==> config.mk <==
export PLATFORM = ihp-sg13g2
export DESIGN_NAME = deadlock_idx0_monitor
export DESIGN_NICKNAME = d
export VERILOG_FILES = /design/src/rtl/deadlock_monitor_pkg.sv /design/src/rtl/deadlock_stall_counter.sv /design/src/rtl/deadlock_idx0_monitor.sv
export SDC_FILE = /design/constraint.sdc
export NUM_CORES = 1
export LEC_CHECK = 0
export BUFFER_PORTS_ARGS = -buffer_cell sg13g2_buf_1
export CAP_MARGIN = 40
export CORE_AREA = 24 24 87 90
export CTS_CLUSTER_SIZE = 6
export DETAILED_ROUTE_END_ITERATION = 7
export DIE_AREA = 0 0 111 114
export GPL_TIMING_DRIVEN = 0
export PLACE_DENSITY_LB_ADDON = 0.12
export SLEW_MARGIN = 25
export SYNTH_ARGS = -nofsm -noshare
export SYNTH_HDL_FRONTEND = slang
export SYNTH_SLANG_ARGS = --single-unit
==> constraint.sdc <==
create_clock -name clock -period 1 [get_ports clock]
set_clock_uncertainty 0.05 [all_clocks]
set_input_delay 0.1 -clock clock [delete_from_list [all_inputs] [get_ports clock]]
set_output_delay 0.1 -clock clock [all_outputs]
set_load 0.005 [all_outputs]
==> src/rtl/deadlock_monitor_pkg.sv <==
// Shared types and stall rule for the per-index deadlock monitors.
// The stall rule is kept here so every idx monitor applies the same definition.
package deadlock_monitor_pkg;

  localparam int CNT_W = 8;
  localparam int MAX_W = 64;

  typedef enum logic [1:0] {
    IDLE    = 2'd0,
    WATCH   = 2'd1,
    BLOCKED = 2'd2
  } dl_state_t;

  // Callers zero-extend narrower vectors: unused lanes have axis=0, so they add no
  // stream stall, and mask=0, so they count as stalled instances.
  function automatic logic f_stall(input logic [MAX_W-1:0] axis,
                                   input logic [MAX_W-1:0] idle,
                                   input logic [MAX_W-1:0] iblk,
                                   input logic [MAX_W-1:0] mask);
    return (|axis) & (&(~mask | idle | iblk));
  endfunction

endpackage

==> src/rtl/deadlock_stall_counter.sv <==
// Saturating count of consecutive stall cycles; hit flags that this cycle completes THRESHOLD.
// Latency: hit is combinational from the count register. No backpressure.
// Clear wins over increment; the count holds at THRESHOLD rather than wrapping.
module deadlock_stall_counter
  import deadlock_monitor_pkg::*;
#(
  parameter int THRESHOLD = 4
) (
  input  logic clock,
  input  logic reset,
  input  logic clr,
  input  logic inc,
  output logic hit
);

  localparam logic [CNT_W-1:0] LIMIT = CNT_W'(THRESHOLD);

  logic [CNT_W-1:0] cnt;
  logic [CNT_W:0]   cnt_p1;

  assign cnt_p1 = {1'b0, cnt} + {{CNT_W{1'b0}}, 1'b1};
  assign hit    = (cnt_p1 == {1'b0, LIMIT});

  always_ff @(posedge clock or negedge reset) begin
    if (!reset) begin
      cnt <= '0;
    end else if (clr) begin
      cnt <= '0;
    end else if (inc && (cnt != LIMIT)) begin
      cnt <= cnt_p1[CNT_W-1:0];
    end
  end

endmodule

==> src/rtl/deadlock_idx0_monitor.sv <==
// Deadlock detector for kernel hierarchy level 0 (up to 64 streams / instances).
// Latency: block rises 1 + THRESHOLD edges after a sustained stall appears on the inputs.
// No backpressure; block drops one edge after the registered stall condition clears.
module deadlock_idx0_monitor
  import deadlock_monitor_pkg::*;
#(
  parameter int                  NUM_AXIS  = 2,
  parameter int                  NUM_INST  = 1,
  parameter logic [NUM_INST-1:0] INST_MASK = {NUM_INST{1'b0}},
  parameter int                  THRESHOLD = 4
) (
  input  logic                clock,
  input  logic                reset,
  input  logic [NUM_AXIS-1:0] axis_block_sigs,
  input  logic [NUM_INST-1:0] inst_idle_sigs,
  input  logic [NUM_INST-1:0] inst_block_sigs,
  output logic                block
);

  logic [NUM_AXIS-1:0] axis_q;
  logic [NUM_INST-1:0] idle_q;
  logic [NUM_INST-1:0] iblk_q;
  logic                stall;
  logic                hit;
  dl_state_t           state;

  always_ff @(posedge clock or negedge reset) begin
    if (!reset) begin
      axis_q <= '0;
      idle_q <= '0;
      iblk_q <= '0;
    end else begin
      axis_q <= axis_block_sigs;
      idle_q <= inst_idle_sigs;
      iblk_q <= inst_block_sigs;
    end
  end

  assign stall = f_stall(MAX_W'(axis_q), MAX_W'(idle_q), MAX_W'(iblk_q), MAX_W'(INST_MASK));

  deadlock_stall_counter #(
    .THRESHOLD(THRESHOLD)
  ) u_cnt (
    .clock(clock),
    .reset(reset),
    .clr  (~stall),
    .inc  (stall),
    .hit  (hit)
  );

  // In IDLE the count is 0, so hit there means THRESHOLD==1 and we jump straight to BLOCKED.
  always_ff @(posedge clock or negedge reset) begin
    if (!reset) begin
      state <= IDLE;
      block <= 1'b0;
    end else begin
      case (state)
        IDLE, WATCH: begin
          if (!stall) begin
            state <= IDLE;
          end else if (hit) begin
            state <= BLOCKED;
            block <= 1'b1;
          end else begin
            state <= WATCH;
          end
        end
        BLOCKED: begin
          if (!stall) begin
            state <= IDLE;
            block <= 1'b0;
          end
        end
        default: begin
          state <= IDLE;
          block <= 1'b0;
        end
      endcase
    end
  end

endmodule

==> impl_metrics.json <==
{
  "fmaxAchievable_ghz": 1.06,
  "layout_min_cycle_time_ns": 0.943,
  "post-synth-top-area-fraction_pct": 59.6,
  "yosysTopAreaCell": "dfrbpq_1",
  "initialDrtViolationCount": 38,
  "seq_area_frac_synth_pct": 59.6,
  "ant_nets": 0,
  "vias_per_cell": 5.96,
  "drcViolationCount": 0,
  "data_arrival_time_at_the_worst_slack_endpoint_ns": 0.96,
  "fin_total_pwr_mw": 1.36,
  "globalRouteOverflowTotal": 0,
  "final.setup.tns_ns": 0,
  "tightestPinTransition_ns": 0.216,
  "drv.max_cap_violation_count": 0,
  "number_of_max_fanout_violations_in_the_final_report": 0,
  "tritoncts.num_buffers": 3,
  "synth_fp_nets": 62,
  "irDropWorstVdd_v": 0.00397,
  "areaGrowthSynthToFinish_pct": 15.1,
  "p_int_mw": 1.06,
  "power.density_cell_area_nw_per_um2": 1100,
  "power.share.switching_pct": 21.6,
  "postSynthRegisterBits": 13,
  "preCtsSetupSlack_ns": 0.0221,
  "worst_hold_path_type": "input pin to async pin",
  "via_count_of_the_first_global_routing_pass": 451,
  "placeableCoreArea_sq_um": 3800,
  "setup.worst_path.class": "flip-flop to flip-flop",
  "ios": 7,
  "grt_first_pass_wirelength_um": 2600,
  "placed_cell_area_sq_um": 1120,
  "gpl.final_weighted_congestion": 0.458,
  "pwr-share-clk_pct": 12.6,
  "drt-metal2-wl_um": 818,
  "grt_max_degree": 9,
  "h-tree-depth": 1,
  "final-max-slew-violation-count": 0,
  "firstDrtPassIters": 4,
  "postLayoutSetupSlackWorst_ns": 0.0566,
  "metal3RoutedLength_um": 694,
  "synth.area.top_cells": "dfrbpq_1, nor2_1, xnor2_1",
  "num_tap_cells": 0,
  "rows": 16,
  "cp-end-kind": "flip-flop",
  "antenna_found_initial": 0,
  "final_util_pct": 32.3,
  "layout.cell_area.non_filler_sq_um": 1230,
  "io_buffers": 4,
  "tritoncts": "done",
  "outcome": "completed",
  "route.final.wire_length_um": 1530,
  "fin_crit_sh_pct": 94.3,
  "net-switching-power_mw": 0.293,
  "grt_use_total_pct": 1.90,
  "power.share.sequential_pct": 71.9,
  "postSynth.topFlopCell": "dfrbpq_1",
  "initial_utilization_pct": 28.1,
  "post_route_cells_drive_above_1_share_pct": 19.7,
  "crit_required_ns": 1.01,
  "cts-root-to-sink-buffers": 2,
  "commonest_non_fill_non_tap_cell_in_the_layout": "buf_1",
  "finalNetCount": 78,
  "cts_num_sinks": 13,
  "timing_hold_violations_final": 0,
  "synthesis.area_sq_um": 1070,
  "setup-violations-final": 0,
  "master_cell_of_the_clock_root_buffer": "buf_2",
  "place_hpwl_um": 1120,
  "final_cell_mix": "buf_1, nor2_1, dfrbpq_2",
  "die_area_sq_um": 12700,
  "synth_cell_type_count": 22,
  "synth_area_per_cell_sq_um": 19.1,
  "routed_wire_length_per_instance_um": 21.6,
  "relSlewSlack_pct": 91.4,
  "floorplan.die.width_um": 111,
  "p_leak_nw": 163,
  "clk-insertion-delay-late_ns": 0.17,
  "antenna_cells": 0,
  "critical_path.startpoint_type": "flip-flop",
  "route.metal4.wl_um": 18,
  "critPathMaxFanout": 5,
  "die-height_um": 114,
  "count_of_warnings_emitted_by_yosys": 1,
  "p_comb_share_pct": 15.5,
  "detailed_route_via_count": 423,
  "clk_pin_slew_ns": 0.08,
  "synthesis.instances": 56
}
[sequential cells by signal (all words and copies together), names as in the netlist]
name,count
axis_q,2
block,1
state,2
u_cnt.cnt,8
[power by group through the flow]
| stage | logic, mW | registers [mW] | clock network [mW] |
|---|---|---|---|
| floorplan | 0.154 | 0.951 | 0 |
| global placement | 0.194 | 0.972 | 0 |
| detailed placement | 0.195 | 0.971 | 0 |
| CTS | 0.203 | 0.955 | 0.179 |
| global route | 0.242 | 0.989 | 0.195 |
| finish | 0.210 | 0.976 | 0.171 |
[routing by layer]
layer / global-route usage [%] / vias up / part of all wire [%]
Metal5: 0 / - / 0
Metal4: 0 / 0 / 1.2
Metal3: 3.24 / 4 / 45
Metal2: 4.51 / 186 / 53
Metal1: - / 233 / -
[cell type report]
cell class	instances	area, sq um
Fill cell	261	2570
Inverter	5	27.2
Multi-Input combinational cell	37	414
Timing Repair Buffer	11	98.0
Clock buffer	3	27.2
Sequential cell	13	650
Clock inverter	1	5.44
Buffer	1	9.07
[synth_stat cells, types with 2 or more instances]
library cell,number
dfrbpq_1,13
nor2_1,7
inv_1,5
nand2b_1,3
nor3_1,3
o21ai_1,3
a21o_1,2
nand2_1,2
nand4_1,2
nor2b_1,2
xnor2_1,2
xor2_1,2
[stage by stage]
stage	hold WS [ns]	std cells
6_report	0.237	71
5_1_grt	0.251	71
4_1_cts	0.251	69
3_5_place_dp	0.135	63
3_3_place_gp	0.136	60
2_1_floorplan	0.0822	56
[cells by family after synthesis]
kind of cell	Yosys count	synth area share (%)
mux	1	1.70
buf+inv	6	3.40
simple gates	25	22.8
xor+xnor	4	5.43
flops	13	59.6
compound gates	7	7.13
[final timing paths]
path | start | endpoint | slack (ns) | cells past startpoint
max | u_cnt.cnt[5] | block | 0.06 | 3
min | reset | u_cnt.cnt[7] | 0.24 | 2
max reg2reg | u_cnt.cnt[5] | block | 0.06 | 3
min reg2reg | axis_q[0] | u_cnt.cnt[6] | 0.26 | 2
max in group asynchronous | reset | axis_q[1] | 0.58 | 2
min in group clock | axis_q[0] | u_cnt.cnt[6] | 0.26 | 2
[worst max-delay path: stages, from the launching register on]
cell      delay, ns
dfrbpq_2       0.22
or4_1          0.23
nor4_2         0.19
a21o_1         0.15
[what timing repair did]
action | in CTS | in global routing
resized for setup | 0 | 9
setup buffers | 0 | 2
endpoints found under the setup margin | 0 | 5
endpoints found under the hold margin | 2 | 0
hold buffers | 2 | 0
(Power assumes the default switching activity.)
